==> config.mk <==
export PLATFORM = ihp-sg13g2
export DESIGN_NAME = mdu_ctrl
export DESIGN_NICKNAME = d
export VERILOG_FILES = /design/src/rtl/mdu_ctrl_pkg.sv /design/src/rtl/mdu_ctrl_div.sv /design/src/rtl/mdu_ctrl.sv
export SDC_FILE = /design/constraint.sdc
export NUM_CORES = 2
export LEC_CHECK = 0
export BUFFER_PORTS_ARGS = -buffer_cell sg13g2_buf_4
export CAP_MARGIN = 20
export CORE_ASPECT_RATIO = 0.8
export CORE_UTILIZATION = 62
export CTS_BUF_LIST = sg13g2_buf_8
export CTS_CLUSTER_SIZE = 4
export DETAILED_ROUTE_END_ITERATION = 16
export PLACE_DENSITY = 0.79
export SLEW_MARGIN = 40
export SYNTH_ARGS = -nofsm -noshare
export SYNTH_HDL_FRONTEND = slang
export SYNTH_HIERARCHICAL = 1
export SYNTH_SLANG_ARGS = --single-unit
==> constraint.sdc <==
create_clock -name clk -period 13.8 [get_ports clk]
set_input_delay 2.07 -clock clk [delete_from_list [all_inputs] [get_ports clk]]
set_output_delay 2.07 -clock clk [all_outputs]
set_load 0.005 [all_outputs]
==> src/rtl/mdu_ctrl_pkg.sv <==
// mdu_ctrl_pkg: shared types and constants for the multiply/divide unit.
//   op_t         decoded HI/LO-class operation presented by the execute stage
//   mdu_state_t  controller FSM state
//   DIV_STEPS    iteration count of the radix-2 divider
package mdu_ctrl_pkg;

    typedef enum logic [3:0] {
        OpNone, OpMult, OpMultu, OpDiv, OpDivu, OpMthi, OpMtlo,
        OpMfhi, OpMflo, OpMul, OpMadd, OpMaddu, OpMsub, OpMsubu
    } op_t;

    typedef enum logic [1:0] {StIdle, StMul, StDiv, StDone} mdu_state_t;

    localparam int unsigned DIV_STEPS = 32;

    // Ops whose multiplier operands are treated as two's complement.
    function automatic logic op_is_signed(op_t op);
        return op inside {OpMult, OpMul, OpMadd, OpMsub};
    endfunction

    // Accumulating multiply family (optional in the build).
    function automatic logic op_is_acc(op_t op);
        return op inside {OpMadd, OpMaddu, OpMsub, OpMsubu};
    endfunction

endpackage

==> src/rtl/mdu_ctrl_div.sv <==
// mdu_div: restoring radix-2 divider, one quotient bit per cycle.
//   clk, reset   clock, synchronous active-high reset
//   start        load operands (b must be non-zero)
//   a, b         dividend, divisor
//   is_signed    treat a/b as two's complement
//   kill         abandon the running division
//   busy         division in progress
//   q, r         signed-corrected quotient/remainder, valid while valid=1
//   valid        final step is being computed this cycle; results are
//                taken on the edge that ends it, 32 cycles after start
module mdu_div
    import mdu_ctrl_pkg::*;
(
    input  logic        clk,
    input  logic        reset,
    input  logic        start,
    input  logic [31:0] a,
    input  logic [31:0] b,
    input  logic        is_signed,
    input  logic        kill,
    output logic        busy,
    output logic [31:0] q,
    output logic [31:0] r,
    output logic        valid
);

    logic [31:0] rem_q, quo_q, dvs_q;
    logic [4:0]  cnt_q;
    logic        busy_q, neg_q_q, neg_r_q;

    logic [32:0] shifted, diff;
    logic [31:0] rem_n, quo_n;
    logic [31:0] mag_a, mag_b;

    assign mag_a = (is_signed && a[31]) ? (~a + 32'd1) : a;
    assign mag_b = (is_signed && b[31]) ? (~b + 32'd1) : b;

    // One restoring step: try subtracting the divisor from the shifted remainder.
    always_comb begin
        shifted = {rem_q, quo_q[31]};
        diff    = shifted - {1'b0, dvs_q};
        if (!diff[32]) begin
            rem_n = diff[31:0];
            quo_n = {quo_q[30:0], 1'b1};
        end else begin
            rem_n = shifted[31:0];
            quo_n = {quo_q[30:0], 1'b0};
        end
    end

    always_ff @(posedge clk) begin
        if (reset || kill) begin
            busy_q <= 1'b0;
            cnt_q  <= '0;
        end else if (start) begin
            rem_q   <= '0;
            quo_q   <= mag_a;
            dvs_q   <= mag_b;
            cnt_q   <= '0;
            busy_q  <= 1'b1;
            neg_q_q <= is_signed && (a[31] ^ b[31]);
            neg_r_q <= is_signed && a[31];
        end else if (busy_q) begin
            rem_q <= rem_n;
            quo_q <= quo_n;
            cnt_q <= cnt_q + 5'd1;
            if (cnt_q == 5'(DIV_STEPS - 1)) begin
                busy_q <= 1'b0;
            end
        end
    end

    assign busy  = busy_q;
    assign valid = busy_q && (cnt_q == 5'(DIV_STEPS - 1));
    assign q     = neg_q_q ? (~quo_n + 32'd1) : quo_n;
    assign r     = neg_r_q ? (~rem_n + 32'd1) : rem_n;

endmodule

==> src/rtl/mdu_ctrl.sv <==
// mdu_ctrl: multiply/divide controller owning architectural HI/LO.
//   clk, reset        clock, synchronous active-high reset
//   in_valid/in_ready op handshake (ready only when idle)
//   in_op, in_a, in_b decoded op and rs/rt operands, latched at accept
//   flush             kill any in-flight op; beats same-cycle accept/completion
//   busy, done        not idle / one-cycle completion strobe
//   mul_res           low product of MUL, valid while done
//   unsup             strobe: accepted op not built into this configuration
//   hi, lo            architectural HI/LO
// Build option: define MDU_MADD_EN to execute MADD/MADDU/MSUB/MSUBU.
module mdu_ctrl
    import mdu_ctrl_pkg::*;
#(
    parameter int unsigned MUL_LAT = 3
) (
    input  logic        clk,
    input  logic        reset,
    input  logic        in_valid,
    output logic        in_ready,
    input  op_t         in_op,
    input  logic [31:0] in_a,
    input  logic [31:0] in_b,
    input  logic        flush,
    output logic        busy,
    output logic        done,
    output logic [31:0] mul_res,
    output logic        unsup,
    output logic [31:0] hi,
    output logic [31:0] lo
);

    mdu_state_t  state_q, state_d;
    op_t         op_q;
    logic [31:0] hi_q, hi_d, lo_q, lo_d, mul_res_q, mul_res_d;
    logic        unsup_q, unsup_d;

    logic        accept, mul_class, is_div, mul_start, div_start;
    logic [63:0] a_ext, b_ext, prod, prod_last;
    logic [63:0] prod_q [MUL_LAT];
    logic [MUL_LAT-1:0] mvld_q;
    logic        mul_fin;
    logic        div_busy, div_valid;
    logic [31:0] div_q, div_r;

    assign in_ready = (state_q == StIdle);
    assign accept   = in_valid && in_ready && !flush;

    always_comb begin
`ifdef MDU_MADD_EN
        mul_class = (in_op inside {OpMult, OpMultu, OpMul}) || op_is_acc(in_op);
`else
        mul_class = in_op inside {OpMult, OpMultu, OpMul};
`endif
    end

    assign is_div    = in_op inside {OpDiv, OpDivu};
    assign mul_start = accept && mul_class;
    assign div_start = accept && is_div && (in_b != 32'd0);

    // Low 64 bits of the extended product are correct for both signednesses.
    assign a_ext = {{32{op_is_signed(in_op) & in_a[31]}}, in_a};
    assign b_ext = {{32{op_is_signed(in_op) & in_b[31]}}, in_b};
    assign prod  = a_ext * b_ext;

    always_ff @(posedge clk) begin
        if (reset || flush) begin
            mvld_q <= '0;
        end else begin
            mvld_q[0] <= mul_start;
            for (int unsigned i = 1; i < MUL_LAT; i++) begin
                mvld_q[i] <= mvld_q[i-1];
            end
        end
    end

    always_ff @(posedge clk) begin
        prod_q[0] <= prod;
        for (int unsigned i = 1; i < MUL_LAT; i++) begin
            prod_q[i] <= prod_q[i-1];
        end
    end

    assign prod_last = prod_q[MUL_LAT-1];
    assign mul_fin   = (state_q == StMul) && mvld_q[MUL_LAT-1];

    mdu_div u_div (
        .clk       (clk),
        .reset     (reset),
        .start     (div_start),
        .a         (in_a),
        .b         (in_b),
        .is_signed (in_op == OpDiv),
        .kill      (flush),
        .busy      (div_busy),
        .q         (div_q),
        .r         (div_r),
        .valid     (div_valid)
    );

    always_comb begin
        state_d   = state_q;
        hi_d      = hi_q;
        lo_d      = lo_q;
        mul_res_d = mul_res_q;
        unsup_d   = 1'b0;
        unique case (state_q)
            StIdle: begin
                if (accept) begin
                    if (mul_class) begin
                        state_d = StMul;
                    end else if (is_div) begin
                        state_d = (in_b != 32'd0) ? StDiv : StDone;
                    end else if (in_op == OpMthi) begin
                        hi_d    = in_a;
                        state_d = StDone;
                    end else if (in_op == OpMtlo) begin
                        lo_d    = in_a;
                        state_d = StDone;
                    end
`ifndef MDU_MADD_EN
                    else if (op_is_acc(in_op)) begin
                        unsup_d = 1'b1;
                    end
`endif
                end
            end
            StMul: begin
                if (mul_fin) begin
                    state_d = StDone;
                    case (op_q)
                        OpMul: mul_res_d = prod_last[31:0];
`ifdef MDU_MADD_EN
                        OpMadd, OpMaddu: {hi_d, lo_d} = {hi_q, lo_q} + prod_last;
                        OpMsub, OpMsubu: {hi_d, lo_d} = {hi_q, lo_q} - prod_last;
`endif
                        default: {hi_d, lo_d} = prod_last;
                    endcase
                end
            end
            StDiv: begin
                if (div_valid) begin
                    state_d = StDone;
                    lo_d    = div_q;
                    hi_d    = div_r;
                end else if (!div_busy) begin
                    // Divider lost its operation; never strand the pipeline.
                    state_d = StIdle;
                end
            end
            StDone: state_d = StIdle;
        endcase
        if (flush) begin
            state_d   = StIdle;
            hi_d      = hi_q;
            lo_d      = lo_q;
            mul_res_d = mul_res_q;
            unsup_d   = 1'b0;
        end
    end

    always_ff @(posedge clk) begin
        if (reset) begin
            state_q   <= StIdle;
            op_q      <= OpNone;
            hi_q      <= '0;
            lo_q      <= '0;
            mul_res_q <= '0;
            unsup_q   <= 1'b0;
        end else begin
            state_q   <= state_d;
            hi_q      <= hi_d;
            lo_q      <= lo_d;
            mul_res_q <= mul_res_d;
            unsup_q   <= unsup_d;
            if (accept) begin
                op_q <= in_op;
            end
        end
    end

    assign busy    = (state_q != StIdle);
    assign done    = (state_q == StDone);
    assign mul_res = mul_res_q;
    assign unsup   = unsup_q;
    assign hi      = hi_q;
    assign lo      = lo_q;

endmodule

==> ihp-sg13g2_excerpts/config.mk <==
# Some lines of ihp-sg13g2/config.mk
# The design's config.mk overrides what is set with ?=.
export DONT_USE_CELLS += \
sg13g2_lgcp_1 \
sg13g2_sighold \
sg13g2_slgcp_1 \
sg13g2_dfrbp_2
export MIN_ROUTING_LAYER    ?= Metal2
export MAX_ROUTING_LAYER    ?= Metal5
==> ihp-sg13g2_excerpts/tech.lef <==
# Some lines of ihp-sg13g2/lef/sg13g2_tech.lef
LAYER Metal2
  TYPE ROUTING ;
  DIRECTION VERTICAL ;
  PITCH 0.48 ;
  WIDTH 0.20 ;
END Metal2
LAYER Metal3
  TYPE ROUTING ;
  DIRECTION HORIZONTAL ;
  PITCH 0.42 ;
  WIDTH 0.20 ;
END Metal3
LAYER Metal4
  TYPE ROUTING ;
  DIRECTION VERTICAL ;
  PITCH 0.48 ;
  WIDTH 0.20 ;
END Metal4
LAYER Metal5
  TYPE ROUTING ;
  DIRECTION HORIZONTAL ;
  PITCH 0.42 ;
  WIDTH 0.20 ;
END Metal5
# Some lines of ihp-sg13g2/lef/sg13g2_stdcell.lef
SITE CoreSite
  CLASS CORE ;
  SIZE 0.48 BY 3.78 ;
END CoreSite
==> ihp-sg13g2_excerpts/setRC.tcl <==
# Some lines of ihp-sg13g2/setRC.tcl
# Resistance in kohm and capacitance in pF, per um of wire. Final timing uses extracted values instead.
set_layer_rc -layer Metal2 -resistance 2.53519E-03 -capacitance 1.69121E-04
set_layer_rc -layer Metal3 -resistance 1.54329E-03 -capacitance 1.82832E-04
set_layer_rc -layer Metal4 -resistance 6.31424E-04 -capacitance 1.66454E-04
set_layer_rc -layer Metal5 -resistance 6.84051E-04 -capacitance 8.57431E-05
set_wire_rc -signal -resistance 2.07259E-03 -capacitance 1.73072E-04
set_wire_rc -clock -resistance 2.48603E-03 -capacitance 1.44812E-04
==> ihp-sg13g2_excerpts/cells.lib <==
/* Parts of the Liberty data used for synthesis and timing (excerpt, values as in the source). It
   holds, for a selection of cell families, the type with the most total area after synthesis. It
   also covers part of the worst setup path after synthesis. Some of that path's arcs have their
   delay table, in full. Other cells, attributes and tables are omitted. */
/* ihp-sg13g2/lib/sg13g2_stdcell_typ_1p20V_25C.lib */
library (sg13g2_stdcell_typ_1p20V_25C) {
  delay_model : table_lookup;
  capacitive_load_unit (1,pf);
  leakage_power_unit : "1pW";
  time_unit : "1ns";
  voltage_unit : "1V";
  nom_temperature : 25;
  nom_voltage : 1.2;
  operating_conditions (sg13g2_stdcell_typ_1p20V_25C) {
    process : 1;
    temperature : 25;
    voltage : 1.2;
  }
  lu_table_template (TIMING_DELAY_7x7ds1) {
    variable_1 : input_net_transition;
    variable_2 : total_output_net_capacitance;
  }
  cell (sg13g2_and2_1) {
    area : 9.072;
    pin (X) {
      direction : "output";
      function : "(A*B)";
      timing () {
        related_pin : "A";
        timing_sense : positive_unate;
        timing_type : combinational;
        cell_rise (TIMING_DELAY_7x7ds1) {
          index_1 ("0.0186, 0.0966, 0.174, 0.3294, 0.6408, 1.263, 2.5074");
          index_2 ("0.001, 0.0234, 0.039, 0.0648, 0.108, 0.18, 0.3");
          values ( \
            "0.0662975, 0.135082, 0.178785, 0.250414, 0.370133, 0.569514, 0.901405", \
            "0.0984872, 0.168245, 0.211872, 0.283658, 0.403311, 0.603293, 0.934841", \
            "0.119611, 0.190195, 0.234048, 0.305842, 0.425474, 0.624939, 0.957404", \
            "0.149466, 0.222967, 0.266575, 0.337999, 0.457728, 0.657588, 0.989787", \
            "0.189275, 0.270038, 0.31354, 0.384691, 0.503639, 0.703789, 1.03538", \
            "0.24278, 0.336912, 0.380839, 0.4522, 0.570777, 0.769751, 1.10164", \
            "0.314294, 0.430414, 0.478318, 0.550556, 0.670703, 0.870141, 1.2022" \
          );
        }
      }
    }
    pin (A) {
      direction : "input";
      capacitance : 0.00254256;
    }
    pin (B) {
      direction : "input";
      capacitance : 0.00253612;
    }
  }
  cell (sg13g2_dfrbpq_1) {
    area : 48.9888;
    cell_leakage_power : 510.516;
    pin (Q) {
      direction : "output";
      function : "IQ";
    }
    pin (CLK) {
      direction : "input";
      capacitance : 0.00276968;
    }
    pin (D) {
      direction : "input";
      capacitance : 0.00141962;
    }
    pin (RESET_B) {
      direction : "input";
      capacitance : 0.00508666;
    }
    ff (IQ,IQN) {
      clear : "RESET_B'";
      clocked_on : "CLK";
      next_state : "D";
    }
  }
  cell (sg13g2_nand2_1) {
    area : 7.2576;
    cell_leakage_power : 81.2456;
    pin (Y) {
      direction : "output";
      function : "!(A*B)";
    }
    pin (A) {
      direction : "input";
      capacitance : 0.00288593;
    }
    pin (B) {
      direction : "input";
      capacitance : 0.00297812;
    }
  }
  cell (sg13g2_nor4_1) {
    area : 10.8864;
    pin (Y) {
      direction : "output";
      function : "!(A+B+C+D)";
      timing () {
        related_pin : "B";
        timing_sense : negative_unate;
        timing_type : combinational;
        cell_rise (TIMING_DELAY_7x7ds1) {
          index_1 ("0.0186, 0.0966, 0.174, 0.3294, 0.6408, 1.263, 2.5074");
          index_2 ("0.001, 0.0234, 0.039, 0.0648, 0.108, 0.18, 0.3");
          values ( \
            "0.110973, 0.377816, 0.561058, 0.863887, 1.37066, 2.21586, 3.62286", \
            "0.136035, 0.404107, 0.587948, 0.891238, 1.39861, 2.24406, 3.65119", \
            "0.152795, 0.425111, 0.609337, 0.912966, 1.42021, 2.26533, 3.6744", \
            "0.176436, 0.465207, 0.650311, 0.954239, 1.46609, 2.30749, 3.71512", \
            "0.20601, 0.536736, 0.730395, 1.03846, 1.54689, 2.39279, 3.80151", \
            "0.242056, 0.649116, 0.865109, 1.19216, 1.71385, 2.56176, 3.97013", \
            "0.303205, 0.820733, 1.07775, 1.44935, 2.01475, 2.89457, 4.31428" \
          );
        }
      }
    }
    pin (A) {
      direction : "input";
      capacitance : 0.00298675;
    }
    pin (B) {
      direction : "input";
      capacitance : 0.003003;
    }
    pin (C) {
      direction : "input";
      capacitance : 0.00297233;
    }
    pin (D) {
      direction : "input";
      capacitance : 0.00283259;
    }
  }
  cell (sg13g2_o21ai_1) {
    area : 9.072;
    cell_leakage_power : 126.64;
    pin (Y) {
      direction : "output";
      function : "!((A1+A2)*B1)";
    }
    pin (A1) {
      direction : "input";
      capacitance : 0.00337155;
    }
    pin (A2) {
      direction : "input";
      capacitance : 0.0033406;
    }
    pin (B1) {
      direction : "input";
      capacitance : 0.00320963;
    }
  }
  cell (sg13g2_xnor2_1) {
    area : 14.5152;
    cell_leakage_power : 194.767;
    pin (Y) {
      direction : "output";
      function : "!(A^B)";
    }
    pin (A) {
      direction : "input";
      capacitance : 0.00562179;
    }
    pin (B) {
      direction : "input";
      capacitance : 0.00508831;
    }
  }
}
Word level (Yosys, flattened, before mapping)
Memories as Yosys holds them, arrays and structs flattened.
Cells that the tools add are included.
{"block": "classes", "multipliers": 1, "muxes": 40, "reduce_logical": 30, "bitwise_logic": 11, "n_addsub": 6, "eq_ne": 27}
{"operator": "2-to-1 mux 32 bit", "n": 23}
{"operator": "case mux 32 bit (3 select lines)", "n": 2}
{"operator": "adder 32 x 1 -> 32 bit (second input constant)", "n": 4}
{"operator": "inverter 32 bit", "n": 4}
{"operator": "multiplier 33 x 33 -> 64 bit", "n": 1}
{"operator": "subtractor 33 x 32 -> 33 bit", "n": 1}
{"operator": "nonzero test 32 bit", "n": 1}
{"operator": "equality test 4 bit (second input constant)", "n": 6}
{"operator": "2-to-1 mux 2 bit", "n": 8}
{"operator": "equality test 4 x 3 -> 1 bit (second input constant)", "n": 3}
{"operator": "!= test 2 bit (second input constant)", "n": 6}
{"operator": "logical AND 1 bit", "n": 10}
{"operator": "AND reduction 10 bit", "n": 1}
{"operator": "AND reduction 9 bit", "n": 1}
{"operator": "equality test 4 x 2 -> 1 bit (second input constant)", "n": 2}
{"operator": "case mux 2 bit (4 select lines)", "n": 1}
{"operator": "AND reduction 4 bit", "n": 2}
{"operator": "nonzero test 4 bit", "n": 2}
{"operator": "OR reduction 8 bit", "n": 1}
{"operator": "2-to-1 mux 1 bit", "n": 6}
{"operator": "!= test 2 x 1 -> 1 bit (second input constant)", "n": 3}
{"operator": "nonzero test 2 bit", "n": 3}
{"operator": "nonzero test 3 bit", "n": 2}
{"operator": "adder 5 x 1 -> 5 bit (second input constant)", "n": 1}
{"operator": "other kinds (14)", "n": 21}
{"block": "totals", "n_memories": 1, "ram_bits": 192, "inputBits": 72, "register_bits": 210, "out_inout_bits": 100, "wordCells": 130}
{"memory": "prod_q", "depth": 3, "word_bits": 64, "read_ports": 3, "rd_clocked_by_memory_dff": 0, "wr": 3, "line_no": "mdu_ctrl.sv:39", "source": "logic [63:0] prod_q [MUL_LAT];"}

Depth between registers and ports, before layout
{"block": "depth", "depth_word": 7, "mapped_depth": 53, "mapped_depth_nobuf": 39}

By module
The synthesis kept the hierarchy.
{"module": "mdu_ctrl", "area_each_um2": 120446.5, "n_inst": 1, "cells_each": 10665}
{"module": "mdu_div", "area_each_um2": 18077.8, "n_inst": 1, "cells_each": 1454}

Least setup slack after synthesis
No wires, ideal clock.
{"block": "synth_timing", "path_type": "input to register", "startpoint": "in in_b[5]", "endpoint": "mem prod_q[0][62]", "arrival_time_ns": 7.179, "n_path_buf": 10, "setup_time_ns": 0.128, "path_stages": 49, "slack_ns": 6.493, "cell_sequence": "buf_8 and2_1 xor2_1 xnor2_1 buf_2 xnor2_1 xnor2_1 xnor2_1 buf_2 mux2_1 buf_1 and4_1 nor4_1 buf_4 and2_1 buf_2 mux2_1 a22oi_1 (+13 left out) a21o_1 a22oi_1 buf_4 o21ai_1 nand2_1 a21o_1 a21oi_1 a21oi_2 a221oi_1 buf_2 o21ai_1 a21oi_1 o21ai_1 or2_1 a21oi_2 nor3_1 nor4_1 xnor2_1"}
{"element": "start, declared", "line_no": "mdu_ctrl.sv:22", "source": "input logic [31:0] in_b,"}
{"element": "end, declared", "line_no": "mdu_ctrl.sv:39"}

Use of the excerpt's cells after synthesis
{"cell_type": "xnor2_1", "n": 1838, "total_area_um2": 26678.9}
{"cell_type": "dfrbpq_1", "n": 402, "total_area_um2": 19693.5}
{"cell_type": "nand2_1", "n": 1913, "total_area_um2": 13883.8}
{"cell_type": "o21ai_1", "n": 1169, "total_area_um2": 10605.2}
{"cell_type": "and2_1", "n": 314, "total_area_um2": 2848.6}
{"cell_type": "nor4_1", "n": 53, "total_area_um2": 577.0}
{"cell_type": "other types (33)", "n": 6430, "total_area_um2": 64237.4}
{"cell_type": "total", "n": 12119, "total_area_um2": 138524.3}

Slew, load and delay along the worst setup path after synthesis
No wires, ideal clock.
{"block": "synth_path_start", "path_type": "input to register", "input_arrival_ns": 2.0700}
{"cell_type": "buf_8", "arc": "A->X", "edge_in_out": "rise->rise", "in_slew_ns": 0.0000, "load_cap_pF": 0.0439, "arc_delay_ns": 0.0636}
{"cell_type": "and2_1", "arc": "A->X", "edge_in_out": "rise->rise", "in_slew_ns": 0.0343, "load_cap_pF": 0.0081, "arc_delay_ns": 0.0947}
{"cell_type": "xor2_1", "arc": "B->X", "edge_in_out": "rise->rise", "in_slew_ns": 0.0466, "load_cap_pF": 0.0051, "arc_delay_ns": 0.1098}
{"cell_type": "xnor2_1", "arc": "B->Y", "edge_in_out": "rise->rise", "in_slew_ns": 0.0719, "load_cap_pF": 0.0027, "arc_delay_ns": 0.0952}
{"cell_type": "buf_2", "arc": "A->X", "edge_in_out": "rise->rise", "in_slew_ns": 0.0611, "load_cap_pF": 0.0208, "arc_delay_ns": 0.1071}
{"cell_type": "xnor2_1", "arc": "A->Y", "edge_in_out": "rise->rise", "in_slew_ns": 0.0548, "load_cap_pF": 0.0103, "arc_delay_ns": 0.1230}
{"cell_type": "xnor2_1", "arc": "B->Y", "edge_in_out": "rise->rise", "in_slew_ns": 0.1208, "load_cap_pF": 0.0117, "arc_delay_ns": 0.1509}
{"cell_type": "xnor2_1", "arc": "B->Y", "edge_in_out": "rise->rise", "in_slew_ns": 0.1404, "load_cap_pF": 0.0027, "arc_delay_ns": 0.1175}
{"cell_type": "buf_2", "arc": "A->X", "edge_in_out": "rise->rise", "in_slew_ns": 0.0728, "load_cap_pF": 0.0256, "arc_delay_ns": 0.1201}
{"cell_type": "mux2_1", "arc": "S->X", "edge_in_out": "rise->fall", "in_slew_ns": 0.0641, "load_cap_pF": 0.0022, "arc_delay_ns": 0.1617}
{"cell_type": "buf_1", "arc": "A->X", "edge_in_out": "fall->fall", "in_slew_ns": 0.0336, "load_cap_pF": 0.0108, "arc_delay_ns": 0.0832}
{"cell_type": "and4_1", "arc": "D->X", "edge_in_out": "fall->fall", "in_slew_ns": 0.0432, "load_cap_pF": 0.0030, "arc_delay_ns": 0.0935}
{"cell_type": "(+25 left out)"}
{"cell_type": "a21oi_1", "arc": "A2->Y", "edge_in_out": "fall->rise", "in_slew_ns": 0.0279, "load_cap_pF": 0.0062, "arc_delay_ns": 0.0888}
{"cell_type": "a21oi_2", "arc": "A2->Y", "edge_in_out": "rise->fall", "in_slew_ns": 0.0828, "load_cap_pF": 0.0084, "arc_delay_ns": 0.0806}
{"cell_type": "a221oi_1", "arc": "C1->Y", "edge_in_out": "fall->rise", "in_slew_ns": 0.0501, "load_cap_pF": 0.0027, "arc_delay_ns": 0.0848}
{"cell_type": "buf_2", "arc": "A->X", "edge_in_out": "rise->rise", "in_slew_ns": 0.1040, "load_cap_pF": 0.0095, "arc_delay_ns": 0.1090}
{"cell_type": "o21ai_1", "arc": "A1->Y", "edge_in_out": "rise->fall", "in_slew_ns": 0.0349, "load_cap_pF": 0.0030, "arc_delay_ns": 0.0606}
{"cell_type": "a21oi_1", "arc": "A2->Y", "edge_in_out": "fall->rise", "in_slew_ns": 0.0533, "load_cap_pF": 0.0035, "arc_delay_ns": 0.0826}
{"cell_type": "o21ai_1", "arc": "A2->Y", "edge_in_out": "rise->fall", "in_slew_ns": 0.0612, "load_cap_pF": 0.0108, "arc_delay_ns": 0.0961}
{"cell_type": "or2_1", "arc": "A->X", "edge_in_out": "fall->fall", "in_slew_ns": 0.0833, "load_cap_pF": 0.0088, "arc_delay_ns": 0.1400}
{"cell_type": "a21oi_2", "arc": "A2->Y", "edge_in_out": "fall->rise", "in_slew_ns": 0.0467, "load_cap_pF": 0.0090, "arc_delay_ns": 0.0847}
{"cell_type": "nor3_1", "arc": "A->Y", "edge_in_out": "rise->fall", "in_slew_ns": 0.0666, "load_cap_pF": 0.0030, "arc_delay_ns": 0.0525}
{"cell_type": "nor4_1", "arc": "B->Y", "edge_in_out": "fall->rise", "in_slew_ns": 0.0344, "load_cap_pF": 0.0056, "arc_delay_ns": 0.1716}
{"cell_type": "xnor2_1", "arc": "A->Y", "edge_in_out": "rise->rise", "in_slew_ns": 0.1570, "load_cap_pF": 0.0014, "arc_delay_ns": 0.1217}
{"block": "synth_capture", "arrival_time_ns": 7.1790, "t_required_ns": 13.6723, "slack_ns": 6.4933}

==> impl_metrics.json <==
{
  "grt_pass1_vias": 73940,
  "ys_seq_elements": 402,
  "cts.sinks": 402,
  "cpMostUsedCell": "xnor2_1",
  "drive_gt1_frac": 0.02874,
  "dp_hpwl_mm": 284.0,
  "htreeDepth": 4,
  "syn-mean-instance-area_sq_um": 11.43,
  "synth_comb_area_leader": "simple AND/OR/NAND/NOR gates",
  "dp.cells": 12120,
  "hold_path_startpoint": "prod_q[0][117]",
  "yosys-top-cells-area": "xnor2_1 19%, dfrbpq_1 14%, nand2_1 10%, o21ai_1 7.7%, xor2_1 5.9%",
  "cts-root-buf": "buf_8",
  "final_max_slew_viol_count": 0,
  "wl_metal3_mm": 156.5,
  "finClkSkew_ns": 0.02583,
  "setup_violations": 0,
  "syn_area_sq_um": 138500,
  "hold-path-cell-count": 0,
  "synthXorXnorAreaFrac": 0.2512,
  "worstSetupEndpointType": "flip-flop",
  "pre_cts_slack_ns": 4.472,
  "clock_latency_ns": 0.39,
  "yosysTopAreaCell": "xnor2_1",
  "hold_buffers": 0,
  "antenna_found_initial": 0,
  "gp_congestion": 0.5970,
  "final-instance-count-excl-fill": 12250,
  "final.setup.tns_ns": 0,
  "die_y_um": 457.8,
  "grt_max_degree": 17,
  "die-area_sq_um": 258000,
  "cp.arrival_ns": 9.32,
  "postCtsSetupBuffers": 0,
  "slowest_delay_ns": 0.25,
  "drv_fanout": 1,
  "path_class": "in -> reg",
  "rsz0062_at_grt": "false",
  "yosys.area_share.simple": 0.2948,
  "grt.total_usage": 0.1604,
  "fin_crit_sh": 0.6586,
  "r2r-start": "u_div/dvs_q[0]",
  "num-nets-final": 12310,
  "vias": 79920,
  "start_util": 0.6253,
  "drt-metal2-wl_mm": 144.5,
  "setup_slack_ns": 4.712,
  "taps": 0,
  "worstMarginPinSlew_ns": 0.7285,
  "metal4WireLength_mm": 29.75,
  "max-slew-margin-rel": 0.7095,
  "core_sq_um": 221500,
  "finalHoldViolCount": 0,
  "path_clk_slew_ns": 0.03,
  "required_ns": 14.03,
  "ios": 172,
  "io_buffers": 171,
  "yosysTopAreaCellShare": 0.1926,
  "drc": 0,
  "synth_seq_area_share": 0.1422,
  "yosysWarnings": 5,
  "hp-class": "reg -> reg",
  "setup.worst_path.start_class": "input port",
  "area_growth_pct": 0.06275,
  "cap_violations": 0,
  "synthDistinctLibCells": 39,
  "dr.pass1.iters": 6,
  "r2r_setup_slack_ns": 9.05,
  "wl_mm": 333.2,
  "layout_commonest_cell": "nand2_1",
  "avgViaCountPerCell": 6.524,
  "reg2reg_depth": 22,
  "synth_top_flop_cell": "dfrbpq_1",
  "layout_min_cycle_time_ns": 9.088,
  "synth_compound_area_frac": 0.1839,
  "crit_fanout": 8,
  "rows": 111,
  "fp.dieW_um": 563.5,
  "cts_inserted_buffers": 118,
  "ant_nets": 0,
  "crit_path_top_delay_cell": "buf_1",
  "avgRoutedWirePerCell_um": 27.20,
  "violations": "max-fanout violations",
  "drtIter0Drc": 6462,
  "cts-resized-gates": 0,
  "crit_start": "in_b[10]",
  "max_freq_mhz": 110.0,
  "synth_cells": 12120,
  "cts_tree": "done",
  "overflow": 0,
  "cts.path.max_buffers": 3,
  "status": "complete, but fails checks",
  "final_cell_mix": "1,913 x nand2_1, 1,838 x xnor2_1, 1,169 x o21ai_1",
  "grt_pass1_wl_mm": 503.5,
  "synth_mux_area_frac": 0.01259
}
==> final timing paths <==
kind / to
max: prod_q[0][62]
min: prod_q[0][181]
max reg2reg: hi[24]
min reg2reg: prod_q[0][181]
==> cells in the mapped netlist (210+ instances only) <==
cell type	instances
o21ai_1	1169
dfrbpq_1	402
nor3_1	228
or2_1	288
nor2b_1	224
inv_1	307
a21o_1	234
nand2b_1	235
buf_1	857
xor2_1	559
nor2_1	1052
and2_1	314
buf_2	231
nand2_1	1913
a21oi_1	840
a22oi_1	231
nand4_1	210
xnor2_1	1838
==> layout make-up <==
type	count	area (sq um)
Sequential cell	402	19690
Tie cell	402	2918
Timing Repair Buffer	987	8404
Antenna cell	1	5.443
Clock buffer	129	3043
Multi-Input combinational cell	10020	102900
Clock inverter	1	7.258
Fill cell	12350	82920
Inverter	310	1693
==> routing by layer <==
layer | global-route usage | part of all wire
Metal2 | 0.3594 | 0.43
Metal5 | 0.002361 | 0.0072
Metal4 | 0.01370 | 0.089
Metal3 | 0.2741 | 0.47
==> cell families after synthesis <==
kind of cell,Yosys count
buffers and inverters,1697
multiplexers,95
other,2
XOR/XNOR,2397
AO/OA/AOI/OAI,2596
AND/OR/NAND/NOR,4930
flip-flops,402
==> metrics by stage <==
stage	util	area, sq um	hold WS [ns]
2_1_floorplan	-	141400	0.1836
3_3_place_gp	0.6119	135600	0.1838
3_5_place_dp	0.6119	135600	0.1842
4_1_cts	0.6257	138600	0.1776
5_1_grt	0.6257	138600	0.1864
6_report	0.6257	138600	0.1806
==> registers in the layout, summed over array words and instances (netlist names) <==
signal and flops:
u_div/dvs_q 32, u_div/neg_r_q 1, prod_q 192, op_q 4
unsup 1, hi 32, state_q 2, u_div/neg_q_q 1
mvld_q 3, u_div/quo_q 32, mul_res 32, u_div/cnt_q 5
lo 32, u_div/rem_q 32, u_div/busy 1
==> worst max-delay path: cells and delay by family <==
kind / cells / cell delay, ns
xor+xnor: 15 / 2.64
compound gates: 14 / 1.89
simple gates: 9 / 1.15
buf+inv: 8 / 1.60
Power is left out: the tool's default activity adds up to more than one toggle a clock period on the data nets, which glitch-free logic cannot reach.
